This run uses the IHP SG13G2 PDK with a modified .lib file. The gates' delay, capacitance and power values were changed, so the results differ from those of the original IHP SG13G2. The other PDK files (.lef, .gds, wire RC) are unchanged.

## config.mk

```make
export PLATFORM = ihp-sg13g2
export DESIGN_NAME = instr_encoder
export DESIGN_NICKNAME = d
export VERILOG_FILES = /design/src/rtl/instr_encoder.sv
export SDC_FILE = /design/constraint.sdc
export NUM_CORES = 1
export LEC_CHECK = 0
export CAP_MARGIN = 20
export CORE_ASPECT_RATIO = 1.4
export CORE_MARGIN = 20
export CORE_UTILIZATION = 23
export CTS_BUF_LIST = sg13g2_buf_16
export DETAILED_ROUTE_END_ITERATION = 10
export DONT_BUFFER_PORTS = 1
export GPL_TIMING_DRIVEN = 0
export LIB_FILES = /design/modified/sg13g2_stdcell_typ_1p20V_25C.lib
export SLEW_MARGIN = 20
export SYNTH_ARGS = -nofsm -noshare
export SYNTH_HDL_FRONTEND = slang
export SYNTH_SLANG_ARGS = --single-unit
```

## constraint.sdc

```tcl
create_clock -name clk -period 0.9 [get_ports clk]
set_input_delay 0.09 -clock clk [delete_from_list [all_inputs] [get_ports clk]]
set_output_delay 0.09 -clock clk [all_outputs]
set_load 0.01 [all_outputs]
```

## src/rtl/instr_encoder.sv

```systemverilog
// rtl/instr_encoder.sv - RV32I field-to-word encoder with one output register and an auto-incrementing write address
// Optional range checking on out_err is enabled by defining INSTR_ENCODER_RANGE_CHECK_EN.
module instr_encoder #(
    parameter int ADDR_W = 10
) (
    input  logic              clk,
    input  logic              rst_n,
    input  logic              in_valid,
    output logic              in_ready,
    input  logic [6:0]        in_opcode,
    input  logic [4:0]        in_rd,
    input  logic [4:0]        in_rs1,
    input  logic [4:0]        in_rs2,
    input  logic [2:0]        in_funct3,
    input  logic [6:0]        in_funct7,
    input  logic [31:0]       in_imm,
    input  logic              addr_clr,
    output logic              out_valid,
    input  logic              out_ready,
    output logic [31:0]       out_instr,
    output logic [ADDR_W-1:0] out_addr,
    output logic              out_err
);

    localparam logic [6:0] OP_R      = 7'b0110011;
    localparam logic [6:0] OP_I_ALU  = 7'b0010011;
    localparam logic [6:0] OP_I_LOAD = 7'b0000011;
    localparam logic [6:0] OP_I_JALR = 7'b1100111;
    localparam logic [6:0] OP_S      = 7'b0100011;
    localparam logic [6:0] OP_B      = 7'b1100011;
    localparam logic [6:0] OP_U_LUI  = 7'b0110111;
    localparam logic [6:0] OP_U_AUI  = 7'b0010111;
    localparam logic [6:0] OP_J      = 7'b1101111;
    localparam logic [31:0] NOP      = 32'h00000013;

    logic [31:0]       enc;
    logic [ADDR_W-1:0] addr_q;
    logic              accept;
    logic              taken;

    assign in_ready = !out_valid || out_ready;
    assign accept   = in_valid && in_ready;
    assign taken    = out_valid && out_ready;
    assign out_addr = addr_q;

    always_comb begin
        enc = NOP;
        case (in_opcode)
            OP_R:
                enc = {in_funct7, in_rs2, in_rs1, in_funct3, in_rd, in_opcode};
            OP_I_ALU, OP_I_LOAD, OP_I_JALR:
                enc = {in_imm[11:0], in_rs1, in_funct3, in_rd, in_opcode};
            OP_S:
                enc = {in_imm[11:5], in_rs2, in_rs1, in_funct3, in_imm[4:0], in_opcode};
            OP_B:
                enc = {in_imm[12], in_imm[10:5], in_rs2, in_rs1, in_funct3,
                       in_imm[4:1], in_imm[11], in_opcode};
            OP_U_LUI, OP_U_AUI:
                enc = {in_imm[31:12], in_rd, in_opcode};
            OP_J:
                enc = {in_imm[20], in_imm[10:1], in_imm[11], in_imm[19:12], in_rd, in_opcode};
            default:
                enc = NOP;
        endcase
    end

    always_ff @(posedge clk or negedge rst_n) begin
        if (!rst_n) begin
            out_valid <= 1'b0;
            out_instr <= 32'h0;
            addr_q    <= '0;
        end else begin
            if (accept) begin
                out_valid <= 1'b1;
                out_instr <= enc;
            end else if (out_ready) begin
                out_valid <= 1'b0;
            end
            // Clear wins over increment; the word leaving this cycle already saw the old address.
            if (addr_clr) begin
                addr_q <= '0;
            end else if (taken) begin
                addr_q <= addr_q + ADDR_W'(4);
            end
        end
    end

`ifdef INSTR_ENCODER_RANGE_CHECK_EN
    logic err_c;
    logic err_q;

    always_comb begin
        err_c = 1'b0;
        case (in_opcode)
            OP_R:
                err_c = 1'b0;
            OP_I_ALU, OP_I_LOAD, OP_I_JALR, OP_S:
                err_c = (in_imm[31:11] != {21{in_imm[11]}});
            OP_B:
                err_c = (in_imm[31:12] != {20{in_imm[12]}}) || in_imm[0];
            OP_U_LUI, OP_U_AUI:
                err_c = (in_imm[11:0] != 12'h0);
            OP_J:
                err_c = (in_imm[31:20] != {12{in_imm[20]}}) || in_imm[0];
            default:
                err_c = 1'b1;
        endcase
    end

    always_ff @(posedge clk or negedge rst_n) begin
        if (!rst_n) begin
            err_q <= 1'b0;
        end else if (accept) begin
            err_q <= err_c;
        end
    end

    assign out_err = err_q;
`else
    assign out_err = 1'b0;
`endif

endmodule

```

## ihp-sg13g2_excerpts/config.mk

```make
# From ihp-sg13g2/config.mk (excerpt)
# The design's config.mk overrides what is set with ?=.
export DONT_USE_CELLS += \
sg13g2_lgcp_1 \
sg13g2_sighold \
sg13g2_slgcp_1 \
sg13g2_dfrbp_2
export MIN_ROUTING_LAYER    ?= Metal2
export MAX_ROUTING_LAYER    ?= Metal5
```

## ihp-sg13g2_excerpts/tech.lef

```lef
# From ihp-sg13g2/lef/sg13g2_tech.lef (excerpt)
LAYER Metal1
  TYPE ROUTING ;
  DIRECTION HORIZONTAL ;
  PITCH 0.42 ;
  WIDTH 0.16 ;
END Metal1
LAYER Metal2
  TYPE ROUTING ;
  DIRECTION VERTICAL ;
  PITCH 0.48 ;
  WIDTH 0.20 ;
END Metal2
LAYER Metal3
  TYPE ROUTING ;
  DIRECTION HORIZONTAL ;
  PITCH 0.42 ;
  WIDTH 0.20 ;
END Metal3
LAYER Metal4
  TYPE ROUTING ;
  DIRECTION VERTICAL ;
  PITCH 0.48 ;
  WIDTH 0.20 ;
END Metal4
LAYER Metal5
  TYPE ROUTING ;
  DIRECTION HORIZONTAL ;
  PITCH 0.42 ;
  WIDTH 0.20 ;
END Metal5
# From ihp-sg13g2/lef/sg13g2_stdcell.lef (excerpt)
SITE CoreSite
  CLASS CORE ;
  SIZE 0.48 BY 3.78 ;
END CoreSite
```

## ihp-sg13g2_excerpts/setRC.tcl

```tcl
# From ihp-sg13g2/setRC.tcl (excerpt)
# kohm/um and pF/um, for estimates until the routed wires are extracted.
set_layer_rc -layer Metal2 -resistance 2.53519E-03 -capacitance 1.69121E-04
set_layer_rc -layer Metal3 -resistance 1.54329E-03 -capacitance 1.82832E-04
set_layer_rc -layer Metal4 -resistance 6.31424E-04 -capacitance 1.66454E-04
set_layer_rc -layer Metal5 -resistance 6.84051E-04 -capacitance 8.57431E-05
set_wire_rc -signal -resistance 2.07259E-03 -capacitance 1.73072E-04
set_wire_rc -clock -resistance 2.48603E-03 -capacitance 1.44812E-04
```

## ihp-sg13g2_excerpts/modified/cells.lib

```liberty
/* Modified .lib (not the original IHP SG13G2 values) */
/* An excerpt, not the whole library; the values are the modified ones that the flow read. It holds,
   for a selection of cell families, the type with the most total area after synthesis. Some cells
   of the worst setup path after synthesis are included. Delay tables are given for some arcs of
   that path, cut to the rows and columns near its slews and loads. Where several tables fit an
   arc's edges, the slowest sets its delay; tables that set no delay on this path are left out.
   Further tables are examples, with their first few index points only. Everything else is left out.
   */
/* /design/modified/sg13g2_stdcell_typ_1p20V_25C.lib (modified) */
library (sg13g2_stdcell_typ_1p20V_25C) {
  delay_model : table_lookup;
  capacitive_load_unit (1,pf);
  leakage_power_unit : "1pW";
  time_unit : "1ns";
  voltage_unit : "1V";
  input_threshold_pct_fall : 50;
  input_threshold_pct_rise : 50;
  nom_voltage : 1.2;
  output_threshold_pct_fall : 50;
  output_threshold_pct_rise : 50;
  slew_lower_threshold_pct_fall : 20;
  slew_lower_threshold_pct_rise : 20;
  slew_upper_threshold_pct_fall : 80;
  slew_upper_threshold_pct_rise : 80;
  power_lut_template (POWER_7x7ds1) {
    variable_1 : input_transition_time;
    variable_2 : total_output_net_capacitance;
  }
  lu_table_template (TIMING_DELAY_7x7ds1) {
    variable_1 : input_net_transition;
    variable_2 : total_output_net_capacitance;
  }
  power_lut_template (passive_POWER_7x1ds1) {
    variable_1 : input_transition_time;
  }
  cell (sg13g2_a221oi_1) {
    area : 14.5152;
    pin (Y) {
      direction : "output";
      function : "!((A1*A2)+(B1*B2)+C1)";
      max_capacitance : 0.3;
      timing () {
        related_pin : "C1";
        timing_sense : negative_unate;
        timing_type : combinational;
        when : "(!A1 * !A2 * B1 * !B2)";
        cell_fall (TIMING_DELAY_7x7ds1) {
          index_1 ("0.0966, 0.174");
          index_2 ("0.001, 0.0234");
          values ( \
            "0.0517536, 0.126939", \
            "0.0657069, 0.163097" \
          );
        }
      }
    }
    pin (A1) {
      direction : "input";
      capacitance : 0.00332254;
      rise_capacitance : 0.0032942;
      fall_capacitance : 0.00335087;
    }
    pin (A2) {
      direction : "input";
      capacitance : 0.00336277;
      rise_capacitance : 0.00341685;
      fall_capacitance : 0.00330869;
    }
    pin (B1) {
      direction : "input";
      capacitance : 0.00327547;
      rise_capacitance : 0.00326616;
      fall_capacitance : 0.00328479;
    }
    pin (B2) {
      direction : "input";
      capacitance : 0.00338306;
      rise_capacitance : 0.00345548;
      fall_capacitance : 0.00331065;
    }
    pin (C1) {
      direction : "input";
      capacitance : 0.00319861;
      rise_capacitance : 0.00328537;
      fall_capacitance : 0.00311184;
    }
  }
  cell (sg13g2_a22oi_1) {
    area : 10.8486;
    cell_leakage_power : 366.604;
    pin (Y) {
      direction : "output";
      function : "!((A1*A2)+(B1*B2))";
      max_capacitance : 0.3;
      timing () {
        related_pin : "B1";
        timing_sense : negative_unate;
        timing_type : combinational;
        when : "(A1 * !A2)";
        cell_rise (TIMING_DELAY_7x7ds1) {
          index_1 ("0.0186, 0.0966, 0.174, 0.3294");
          index_2 ("0.001, 0.0234");
          values ( \
            "0.0587226, 0.194964", \
            "0.0902214, 0.231984", \
            "0.111707, 0.267423", \
            "0.141522, 0.330746" \
          );
        }
      }
      internal_power () {
        related_pin : "B2";
        rise_power (POWER_7x7ds1) {
          index_1 ("0.0186, 0.0966");
          index_2 ("0.001, 0.0234");
          values ( \
            "0.00290148, 0.00317546", \
            "0.00260456, 0.00292192" \
          );
        }
      }
    }
    pin (A1) {
      direction : "input";
      capacitance : 0.00347604;
      rise_capacitance : 0.00345024;
      fall_capacitance : 0.00350185;
    }
    pin (A2) {
      direction : "input";
      capacitance : 0.00346717;
      rise_capacitance : 0.00352471;
      fall_capacitance : 0.00340965;
    }
    pin (B1) {
      direction : "input";
      capacitance : 0.00340241;
      rise_capacitance : 0.00355606;
      fall_capacitance : 0.00324878;
    }
    pin (B2) {
      direction : "input";
      capacitance : 0.00337724;
      rise_capacitance : 0.00344824;
      fall_capacitance : 0.00330624;
    }
  }
  cell (sg13g2_and2_1) {
    area : 9.072;
    cell_leakage_power : 297.238;
    pin (X) {
      direction : "output";
      function : "(A*B)";
      max_capacitance : 0.3;
      timing () {
        related_pin : "A";
        timing_sense : positive_unate;
        timing_type : combinational;
        cell_rise (TIMING_DELAY_7x7ds1) {
          index_1 ("0.0186, 0.0966, 0.174");
          index_2 ("0.001, 0.0234, 0.039");
          values ( \
            "0.0576788, 0.117521, 0.155543", \
            "0.0856839, 0.146373, 0.184329", \
            "0.104062, 0.16547, 0.203622" \
          );
        }
      }
    }
    pin (A) {
      direction : "input";
      capacitance : 0.00223745;
      rise_capacitance : 0.00223905;
      fall_capacitance : 0.00223585;
    }
    pin (B) {
      direction : "input";
      capacitance : 0.00223179;
      rise_capacitance : 0.00227876;
      fall_capacitance : 0.00218481;
    }
  }
  cell (sg13g2_buf_1) {
    area : 7.2576;
    cell_leakage_power : 265.864;
    pin (X) {
      direction : "output";
      function : "A";
      max_capacitance : 0.3;
      timing () {
        related_pin : "A";
        timing_sense : positive_unate;
        timing_type : combinational;
        cell_rise (TIMING_DELAY_7x7ds1) {
          index_1 ("0.0186, 0.0966, 0.174");
          index_2 ("0.0234, 0.039");
          values ( \
            "0.0864863, 0.119168", \
            "0.111921, 0.144656", \
            "0.128084, 0.160757" \
          );
        }
      }
    }
    pin (A) {
      direction : "input";
      capacitance : 0.00190125;
      rise_capacitance : 0.00192589;
      fall_capacitance : 0.0018766;
    }
  }
  cell (sg13g2_buf_4) {
    area : 14.5152;
    pin (X) {
      direction : "output";
      function : "A";
      max_capacitance : 1.2;
      timing () {
        related_pin : "A";
        timing_sense : positive_unate;
        timing_type : combinational;
        cell_rise (TIMING_DELAY_7x7ds1) {
          index_1 ("0.0966, 0.174, 0.3294");
          index_2 ("0.001, 0.0936");
          values ( \
            "0.0844215, 0.142015", \
            "0.106552, 0.166", \
            "0.139512, 0.202985" \
          );
        }
      }
    }
    pin (A) {
      direction : "input";
      capacitance : 0.00310981;
      rise_capacitance : 0.00324173;
      fall_capacitance : 0.00297789;
    }
  }
  cell (sg13g2_dfrbpq_1) {
    area : 48.9888;
    cell_leakage_power : 1148.66;
    pin (Q) {
      direction : "output";
      function : "IQ";
      max_capacitance : 0.3;
      timing () {
        related_pin : "CLK";
        timing_sense : non_unate;
        timing_type : rising_edge;
        cell_rise (TIMING_DELAY_7x7ds1) {
          index_1 ("0.0186, 0.0966");
          index_2 ("0.001, 0.0234");
          values ( \
            "0.128176, 0.181676", \
            "0.158984, 0.212956" \
          );
        }
      }
    }
    pin (CLK) {
      direction : "input";
      capacitance : 0.00282507;
      rise_capacitance : 0.00302874;
      fall_capacitance : 0.00258746;
      internal_power () {
        rise_power (passive_POWER_7x1ds1) {
          index_1 ("0.0186, 0.0966");
          values ( \
            "0.0111573, 0.0107671" \
          );
        }
      }
    }
    pin (D) {
      direction : "input";
      capacitance : 0.00144801;
      rise_capacitance : 0.00143772;
      fall_capacitance : 0.00145831;
    }
    pin (RESET_B) {
      direction : "input";
      capacitance : 0.00518839;
      rise_capacitance : 0.00519852;
      fall_capacitance : 0.00517995;
    }
    ff (IQ,IQN) {
      clear : "RESET_B'";
      clocked_on : "CLK";
      next_state : "D";
    }
  }
  cell (sg13g2_inv_1) {
    area : 5.4432;
    cell_leakage_power : 79.384;
    pin (Y) {
      direction : "output";
      function : "!(A)";
      max_capacitance : 0.3;
      timing () {
        related_pin : "A";
        timing_sense : negative_unate;
        timing_type : combinational;
        cell_rise (TIMING_DELAY_7x7ds1) {
          index_1 ("0.0186, 0.0966, 0.174");
          index_2 ("0.001, 0.0234");
          values ( \
            "0.0162461, 0.0670686", \
            "0.0314684, 0.100629", \
            "0.0390728, 0.127214" \
          );
        }
      }
    }
    pin (A) {
      direction : "input";
      capacitance : 0.00229396;
      rise_capacitance : 0.00233536;
      fall_capacitance : 0.00225257;
    }
  }
  cell (sg13g2_mux2_1) {
    area : 18.144;
    cell_leakage_power : 322.704;
    pin (X) {
      direction : "output";
      function : "(!S*A0)+(S*A1)";
      max_capacitance : 0.3;
      timing () {
        related_pin : "A0";
        timing_sense : positive_unate;
        timing_type : combinational;
        cell_rise (TIMING_DELAY_7x7ds1) {
          index_1 ("0.0186, 0.0966");
          index_2 ("0.001, 0.0234, 0.039");
          values ( \
            "0.0660981, 0.125182, 0.16232", \
            "0.0958103, 0.155173, 0.192392" \
          );
        }
      }
    }
    pin (A0) {
      direction : "input";
      capacitance : 0.00266933;
      rise_capacitance : 0.00271009;
      fall_capacitance : 0.00262856;
    }
    pin (A1) {
      direction : "input";
      capacitance : 0.00276923;
      rise_capacitance : 0.00280982;
      fall_capacitance : 0.00272863;
    }
    pin (S) {
      direction : "input";
      capacitance : 0.0048483;
      rise_capacitance : 0.00489273;
      fall_capacitance : 0.00480387;
    }
  }
  cell (sg13g2_nand2_1) {
    area : 7.2576;
    cell_leakage_power : 211.239;
    pin (Y) {
      direction : "output";
      function : "!(A*B)";
      max_capacitance : 0.3;
      timing () {
        related_pin : "B";
        timing_sense : negative_unate;
        timing_type : combinational;
        cell_rise (TIMING_DELAY_7x7ds1) {
          index_1 ("0.0186, 0.0966");
          index_2 ("0.0234, 0.039");
          values ( \
            "0.0712872, 0.105493", \
            "0.105444, 0.14063" \
          );
        }
      }
      internal_power () {
        related_pin : "B";
        rise_power (POWER_7x7ds1) {
          index_1 ("0.0186, 0.0966");
          index_2 ("0.001, 0.0234");
          values ( \
            "0.00105498, 0.00113478", \
            "0.000972477, 0.00106115" \
          );
        }
      }
    }
    pin (A) {
      direction : "input";
      capacitance : 0.00279935;
      rise_capacitance : 0.00283981;
      fall_capacitance : 0.00275889;
    }
    pin (B) {
      direction : "input";
      capacitance : 0.00288878;
      rise_capacitance : 0.00300315;
      fall_capacitance : 0.00277439;
    }
  }
  cell (sg13g2_nand2b_1) {
    area : 9.072;
    pin (Y) {
      direction : "output";
      function : "!(!A_N*B)";
      max_capacitance : 0.3;
      timing () {
        related_pin : "B";
        timing_sense : negative_unate;
        timing_type : combinational;
        cell_fall (TIMING_DELAY_7x7ds1) {
          index_1 ("0.0186, 0.0966");
          index_2 ("0.001, 0.0234");
          values ( \
            "0.0299058, 0.10468", \
            "0.0483236, 0.132693" \
          );
        }
      }
    }
    pin (A_N) {
      direction : "input";
      capacitance : 0.00217491;
      rise_capacitance : 0.00220394;
      fall_capacitance : 0.00214589;
    }
    pin (B) {
      direction : "input";
      capacitance : 0.00293461;
      rise_capacitance : 0.0030494;
      fall_capacitance : 0.00281983;
    }
  }
  cell (sg13g2_nor3_1) {
    area : 9.072;
    cell_leakage_power : 167.348;
    pin (Y) {
      direction : "output";
      function : "!(A+B+C)";
      max_capacitance : 0.3;
      timing () {
        related_pin : "A";
        timing_sense : negative_unate;
        timing_type : combinational;
        cell_rise (TIMING_DELAY_7x7ds1) {
          index_1 ("0.0186, 0.0966, 0.174");
          index_2 ("0.001, 0.0234");
          values ( \
            "0.0867463, 0.31143", \
            "0.115644, 0.342372", \
            "0.133194, 0.366892" \
          );
        }
      }
    }
    pin (A) {
      direction : "input";
      capacitance : 0.00289054;
      rise_capacitance : 0.00285132;
      fall_capacitance : 0.00292975;
    }
    pin (B) {
      direction : "input";
      capacitance : 0.00290137;
      rise_capacitance : 0.00289214;
      fall_capacitance : 0.0029106;
    }
    pin (C) {
      direction : "input";
      capacitance : 0.00278281;
      rise_capacitance : 0.00285713;
      fall_capacitance : 0.00270849;
    }
  }
  cell (sg13g2_o21ai_1) {
    area : 9.072;
    cell_leakage_power : 303.936;
    pin (Y) {
      direction : "output";
      function : "!((A1+A2)*B1)";
      max_capacitance : 0.3;
      timing () {
        related_pin : "A1";
        timing_sense : negative_unate;
        timing_type : combinational;
        cell_rise (TIMING_DELAY_7x7ds1) {
          index_1 ("0.0186, 0.0966, 0.174");
          index_2 ("0.001, 0.0234");
          values ( \
            "0.0494627, 0.165484", \
            "0.0705577, 0.189464", \
            "0.0842742, 0.209986" \
          );
        }
      }
    }
    pin (A1) {
      direction : "input";
      capacitance : 0.00333783;
      rise_capacitance : 0.00342954;
      fall_capacitance : 0.00324613;
    }
    pin (A2) {
      direction : "input";
      capacitance : 0.00330719;
      rise_capacitance : 0.00349226;
      fall_capacitance : 0.00312212;
    }
    pin (B1) {
      direction : "input";
      capacitance : 0.00317753;
      rise_capacitance : 0.00326662;
      fall_capacitance : 0.00308844;
    }
  }
  cell (sg13g2_or3_1) {
    area : 12.7008;
    cell_leakage_power : 254.819;
    pin (X) {
      direction : "output";
      function : "(A+B+C)";
      max_capacitance : 0.3;
      timing () {
        related_pin : "A";
        timing_sense : positive_unate;
        timing_type : combinational;
        cell_rise (TIMING_DELAY_7x7ds1) {
          index_1 ("0.0186, 0.0966, 0.174");
          index_2 ("0.001, 0.0234, 0.039");
          values ( \
            "0.0600375, 0.122943, 0.163594", \
            "0.0980611, 0.161334, 0.201947", \
            "0.123912, 0.1882, 0.228778" \
          );
        }
      }
    }
    pin (A) {
      direction : "input";
      capacitance : 0.00204944;
      rise_capacitance : 0.0020578;
      fall_capacitance : 0.00204109;
    }
    pin (B) {
      direction : "input";
      capacitance : 0.00199683;
      rise_capacitance : 0.00202586;
      fall_capacitance : 0.0019678;
    }
    pin (C) {
      direction : "input";
      capacitance : 0.00189843;
      rise_capacitance : 0.00197452;
      fall_capacitance : 0.00182236;
    }
  }
  cell (sg13g2_tielo) {
    area : 7.2576;
    cell_leakage_power : 75.7809;
    pin (L_LO) {
      direction : "output";
      function : "0";
    }
  }
  cell (sg13g2_xor2_1) {
    area : 14.5152;
    cell_leakage_power : 489.765;
    pin (X) {
      direction : "output";
      function : "(A^B)";
      max_capacitance : 0.3;
      timing () {
        related_pin : "A";
        timing_sense : non_unate;
        timing_type : combinational;
        cell_rise (TIMING_DELAY_7x7ds1) {
          index_1 ("0.0186, 0.0966, 0.174");
          index_2 ("0.001, 0.0234, 0.039");
          values ( \
            "0.0481555, 0.156347, 0.230447", \
            "0.0716185, 0.183489, 0.25783", \
            "0.085977, 0.206337, 0.2813" \
          );
        }
      }
    }
    pin (A) {
      direction : "input";
      capacitance : 0.00580272;
      rise_capacitance : 0.00587179;
      fall_capacitance : 0.00573365;
    }
    pin (B) {
      direction : "input";
      capacitance : 0.00518697;
      rise_capacitance : 0.00526894;
      fall_capacitance : 0.00510499;
    }
  }
}
```

(results with the modified .lib)
-- After elaboration in Yosys (flattened, before gate mapping)
Cells that the tools add are included.
- $add $sub $neg: 1
- equal/unequal tests: 9
- muxes and demuxes: 5
- reduce and logical (&&, ||, !) cells: 8
- operator list (kind ; count):
    case mux 32 bit (6 select lines) ; 1
    == test 7 x 6 -> 1 bit (second input constant) ; 3
    == test 7 bit (second input constant) ; 3
    2-to-1 mux 10 bit ; 2
    == test 7 x 5 -> 1 bit (second input constant) ; 2
    adder 10 x 3 -> 10 bit (second input constant) ; 1
    == test 7 x 2 -> 1 bit (second input constant) ; 1
    nonzero test 2 bit ; 2
    OR reduction 3 bit ; 1
    logical AND 1 bit ; 2
    2-to-1 mux 1 bit ; 2
    OR reduction 2 bit ; 1
    logical NOT 1 bit ; 1
    logical OR 1 bit ; 1
- register bits: 43
- logic and storage cells: 26

-- Logic depth before layout (Yosys ltp)
- depth after elaboration: 4
- gate-level depth with buffers: 7
- mapped depth without buffers: 5

-- Worst setup path after synthesis
OpenSTA, ideal clock, no wires.
- path type: reg-to-reg
- start: register out_valid
- end: register out_instr[24]
- library setup time: 0.108 ns
- data arrival time: 0.775 ns
- data required time: 0.792 ns
- slack: 0.017 ns
- stages on the path, launching flop included: 7
- buffers on the path: 2
- clock period less this slack: 0.883 ns
- cell sequence: dfrbpq_1 -> nand2b_1 -> nand2_1 -> buf_4 -> buf_1 -> a221oi_1 -> a22oi_1
- longest elaborated chain between the ends: 3
- ends and longest elaborated chain (element ; RTL line ; RTL):
    start, declared ; 18 ; output logic out_valid,
    start signal, assigned ; 69 ; out_valid <= 1'b0;
    start signal, assigned ; 74 ; out_valid <= 1'b1;
    start signal, assigned ; 77 ; out_valid <= 1'b0;
    logical NOT 1 bit ; 41 ; assign in_ready = !out_valid || out_ready;
    logical OR 1 bit ; 41 ;
    via in_ready ; 9 ; output logic in_ready,
    logical AND 1 bit ; 42 ; assign accept = in_valid && in_ready;
    end signal, assigned ; 75 ; out_instr <= enc;
    end, declared ; 20 ; output logic [31:0] out_instr,
The timed path passes the listed nets, and every way through them passes these cells.
A chain may end at the register's enable or synchronous reset.

-- Worst setup path in the final report
- start: input in_opcode[6]
- end: register out_instr[25]
- longest elaborated chain between the ends: 3
- elaborated cells on any way between the ends: 12
- classes of those cells: 9 x eq/ne; 1 x mux; 2 x reduce/logical
- ends and longest elaborated chain (element ; RTL line ; RTL):
    start, declared ; 10 ; input logic [6:0] in_opcode,
    == test 7 x 5 -> 1 bit, or another cell as far along ; 48 ; case (in_opcode)
    OR reduction 3 bit or OR reduction 2 bit (tied branches) ; 48 ;
    case mux 32 bit (6 select lines) (*) ; 48 ;
Every way passes the cells marked *; elsewhere a longest branch is shown, timed or not.

-- Use of the excerpt's cells after synthesis
- cells by type (library cell ; count ; total area (µm²)):
    dfrbpq_1 ; 40 ; 1959.6
    nand2_1 ; 39 ; 283.0
    a22oi_1 ; 24 ; 260.4
    nor3_1 ; 11 ; 99.8
    o21ai_1 ; 11 ; 99.8
    buf_1 ; 12 ; 87.1
    xor2_1 ; 5 ; 72.6
    a221oi_1 ; 4 ; 58.1
    and2_1 ; 6 ; 54.4
    inv_1 ; 10 ; 54.4
    mux2_1 ; 3 ; 54.4
    nand2b_1 ; 6 ; 54.4
    or3_1 ; 2 ; 25.4
    buf_4 ; 1 ; 14.5
    tielo ; 1 ; 7.3
    other types (18) ; 65 ; 747.5
    total ; 240 ; 3932.7

-- Slew, load and delay along the worst setup path after synthesis
OpenSTA, ideal clock, no wires.
- path type: reg-to-reg
- clock arrival at the launching flip-flop: 0.0000 ns
- arc by arc (library cell ; arc ; edge in and out ; input slew (ns) ; fanout ; load (pF) ; cell delay (ns)):
    dfrbpq_1 ; CLK -> Q ; rise -> rise ; 0.0000 ; 5 ; 0.0211 ; 0.1688
    nand2b_1 ; B -> Y ; rise -> fall ; 0.0775 ; 3 ; 0.0156 ; 0.0972
    nand2_1 ; B -> Y ; fall -> rise ; 0.0831 ; 10 ; 0.0333 ; 0.1217
    buf_4 ; A -> X ; rise -> rise ; 0.1195 ; 10 ; 0.0360 ; 0.1129
    buf_1 ; A -> X ; rise -> rise ; 0.0418 ; 10 ; 0.0339 ; 0.1160
    a221oi_1 ; C1 -> Y ; rise -> fall ; 0.1094 ; 1 ; 0.0032 ; 0.0620
    a22oi_1 ; B1 -> Y ; fall -> rise ; 0.1093 ; 1 ; 0.0014 ; 0.0966
- data arrival time: 0.7752 ns
- data required time: 0.7922 ns
- slack: 0.0170 ns

(results with the modified .lib)
==> run summary <==
Worst setup EP type = register
Root Driver = buf_16
N_taps = 0
H-Tree Depth = 3
Setup slack, reg-to-reg = 0.06 ns
# setup viols final = 0
Cell variety after synth = 33
Max Freq = 1160 MHz
Clock sinks = 40
Most common flop cell mapped by yosys = dfrbpq_1
Footprint of the multi-input gates = 0.00179 mm^2
Iteration-0 DRC Markers = 63
Initial core utilization = 23.7%
Reg area = 0.00196 mm^2
Post-synthesis compound-gate area fraction = 18.2%
Dominant cell type by area after synthesis = dfrbpq_1
Final Slew Violations = 0
Min Tclk post-route = 0.859 ns
Clock tree buffer depth = 2
Non-Filler Instances = 278
Share of cells above drive strength 1 = 17.3%
Switching power total = 0.757 mW
Worst vdd ir = 7.30 mV
Syn Inst Count = 240
Worst-Skew Late Latency = 0.11 ns
Worst Skew = 0.000943 ns
Simple-Gate Fraction of Synth Area = 21.6%
CTS tree = built
WL/cell = 41.2 um
Pint = 4.13 mW
Hpwl dp = 9110 um
Max-fanout violation count = 0
Sequential Power Share = 52.9%
Antenna violations before repair = 0
Number of routed nets with antenna violations = 0
Post-Syn Area = 0.00393 mm^2
Mux share of post-synthesis cell area = 1.38%
Cell repeated most along the worst path = buf_1
First-pass GRT wire length = 16,000 um
Largest family of logic cells by synthesized area = simple AND/OR/NAND/NOR gates
Lkg Pwr = 1070 nW
Die Width = 151 um
Critical path cell sequence = buf_1, buf_1, or3_1, buf_1, nor3_1, a21o_1, a21o_1
Max Cap Viol = 0
Status = completed
Clock share of power = 41.4%
Worst Hold Class = in2reg
Power per cell area = 1030 mW/mm^2
Yosys warning count = 1
Clock-pin slew of the registers on the worst-case setup and hold paths = 0.02 ns
Die span in y = 195 um
WS Path Type = in2reg
Cell Rows = 40
Util after Layout = 28.7%
Fill count = 1,112
Hold Vio Cnt, Final = 0
Num CTS Buffers = 9
Grt total ovfl = 0
Pre-antenna DRT Iters = 4
Syn Area/Cell = 16.4 um^2
Most frequent cell after synthesis = dfrbpq_1
Worst Path Arrival = 0.87 ns
Core box area = 0.0166 mm^2
Slew Limit Headroom = 89.9%
Combinational share of power = 5.7%
Period utilisation layout = 95.4%
PortBufs = 0
Synth-to-layout area growth = 21.1%
Switching portion of total power = 15.5%
DRC violation count after routing = 0
Worst-Margin Slew = 0.254 ns
N_diodes = 0
CP startpoint kind = input pin
Critical Path RT = 0.92 ns
Number of vias per cell = 6.54
Largest cells by area after synthesis = dfrbpq_1 (50%), nand2_1 (7.2%), a22oi_1 (6.6%)
Xor and xnor area share after synthesis = 2.95%
Top-area cell type share of the netlist area = 49.8%
Cts hold-fix bufs = 0
Sequential fraction of the synthesis area = 49.8%
Vias = 1,818
GR Util All Layers = 5.27%
Worst-path fanout max = 8
Post-placement cell count = 251
Full die area = 0.0293 mm^2
RePlAce Congestion = 0.568
Commonest cells in the synthesized netlist = dfrbpq_1 (40), nand2_1 (39), a22oi_1 (24), a21o_1 (17)
Final #Nets = 349
Vias in the first global route = 1,934
CP peak stage delay = 0.16 ns
WHS = 0.0522 ns
Final wirelength = 11,500 um
Synthesis-stage register bit count = 40
I/O pin cnt = 114
Worst path slowest cell = nor3_1
Largest net degree at the start of global routing = 41
==> power groups by stage <==
stage               registers (mW)  logic, mW  clock network (mW)
finish                        2.58      0.277                2.03
global route                  2.59      0.303                2.14
CTS                           2.59      0.278                2.07
detailed placement            2.60      0.217                   0
global placement              2.59      0.198                   0
floorplan                     2.57      0.156                   0
==> through the flow <==
step / setup TNS [ns] / power (mW) / instance area (um^2) / setup WS (ns)
4_1_cts: -0.0197 / 4.93 / 4740 / -0.0140
5_1_grt: -0.00238 / 5.04 / 4760 / -0.00231
3_5_place_dp: -13.35 / 2.81 / 4010 / -0.555
3_3_place_gp: -7.94 / 2.79 / 3950 / -0.338
6_report: 0 / 4.89 / 4760 / 0.0415
2_1_floorplan: 0 / 2.73 / 3950 / 0.0170
==> flip-flops by register name, summed over array words and instances (netlist names) <==
name,cells
out_valid,1
out_addr,8
out_instr,31
==> per-layer routing <==
layer | track usage [%] | up-vias | routed length [um]
Metal5 | 0 | - | 0
Metal2 | 12.4 | 834 | 5810
Metal1 | - | 953 | -
Metal3 | 8.99 | 31 | 5490
Metal4 | 0 | 0 | 153
==> layout make-up <==
cell class,instances,area share (%)
multi-input combinational,172,37.5
clock buffer,9,8.57
inverter,10,1.14
tie,3,0.457
buffer,17,4.57
sequential,40,41.2
timing repair buffer,27,6.55
==> timing repair <==
action | CTS | global route
setup buffers | 14 | 5
setup endpoints to repair | 32 | 29
resized for setup | 34 | 4
pin swaps | 7 | 6
==> critical path, delay by kind of cell <==
kind	cells	cell delay (ns)
AND/OR/NAND/NOR	2	0.31
AO/OA/AOI/OAI	2	0.19
buffers and inverters	3	0.27
==> cells by family (layout without fill, tap and decap cells) <==
family          count (synthesis)  after routing
simple gates                   97             97
compound gates                 64             64
flops                          40             40
buf+inv                        27             63
xor+xnor                        8              8
mux                             3              3
other cells                     1              3
==> layout by cell type, fill, tap and decap left out, drive strengths merged <==
cell | netlist | routed
nand3 | 4 | 4
nand4 | 1 | 1
or2 | 2 | 2
a21o | 17 | 17
or3 | 2 | 2
a22oi | 24 | 24
nor2 | 13 | 13
buf | 17 | 53
nand2 | 39 | 39
and4 | 2 | 2
inv | 10 | 10
dfrbpq | 40 | 40
tielo | 1 | 3
nor2b | 3 | 3
mux2 | 3 | 3
a221oi | 4 | 4
nand2b | 6 | 6
and3 | 2 | 2
xor2 | 5 | 5
nand3b | 2 | 2
nor3 | 13 | 13
o21ai | 11 | 11
nor4 | 2 | 2
xnor2 | 3 | 3
a21oi | 8 | 8
and2 | 6 | 6
==> path summary, 6_finish.rpt <==
| path | startpoint | to | cells after the start |
|---|---|---|---|
| max reg2reg | out_valid | out_instr[25] | 6 |
| min | in_imm[17] | out_instr[17] | 2 |
| max in group asynchronous | rst_n | out_addr[2] | 0 |
| min reg2reg | out_instr[5] | out_instr[5] | 2 |
| max | in_opcode[6] | out_instr[25] | 7 |
| min in group asynchronous | rst_n | out_instr[3] | 0 |
Note: power is estimated with default switching activity, not from simulation.
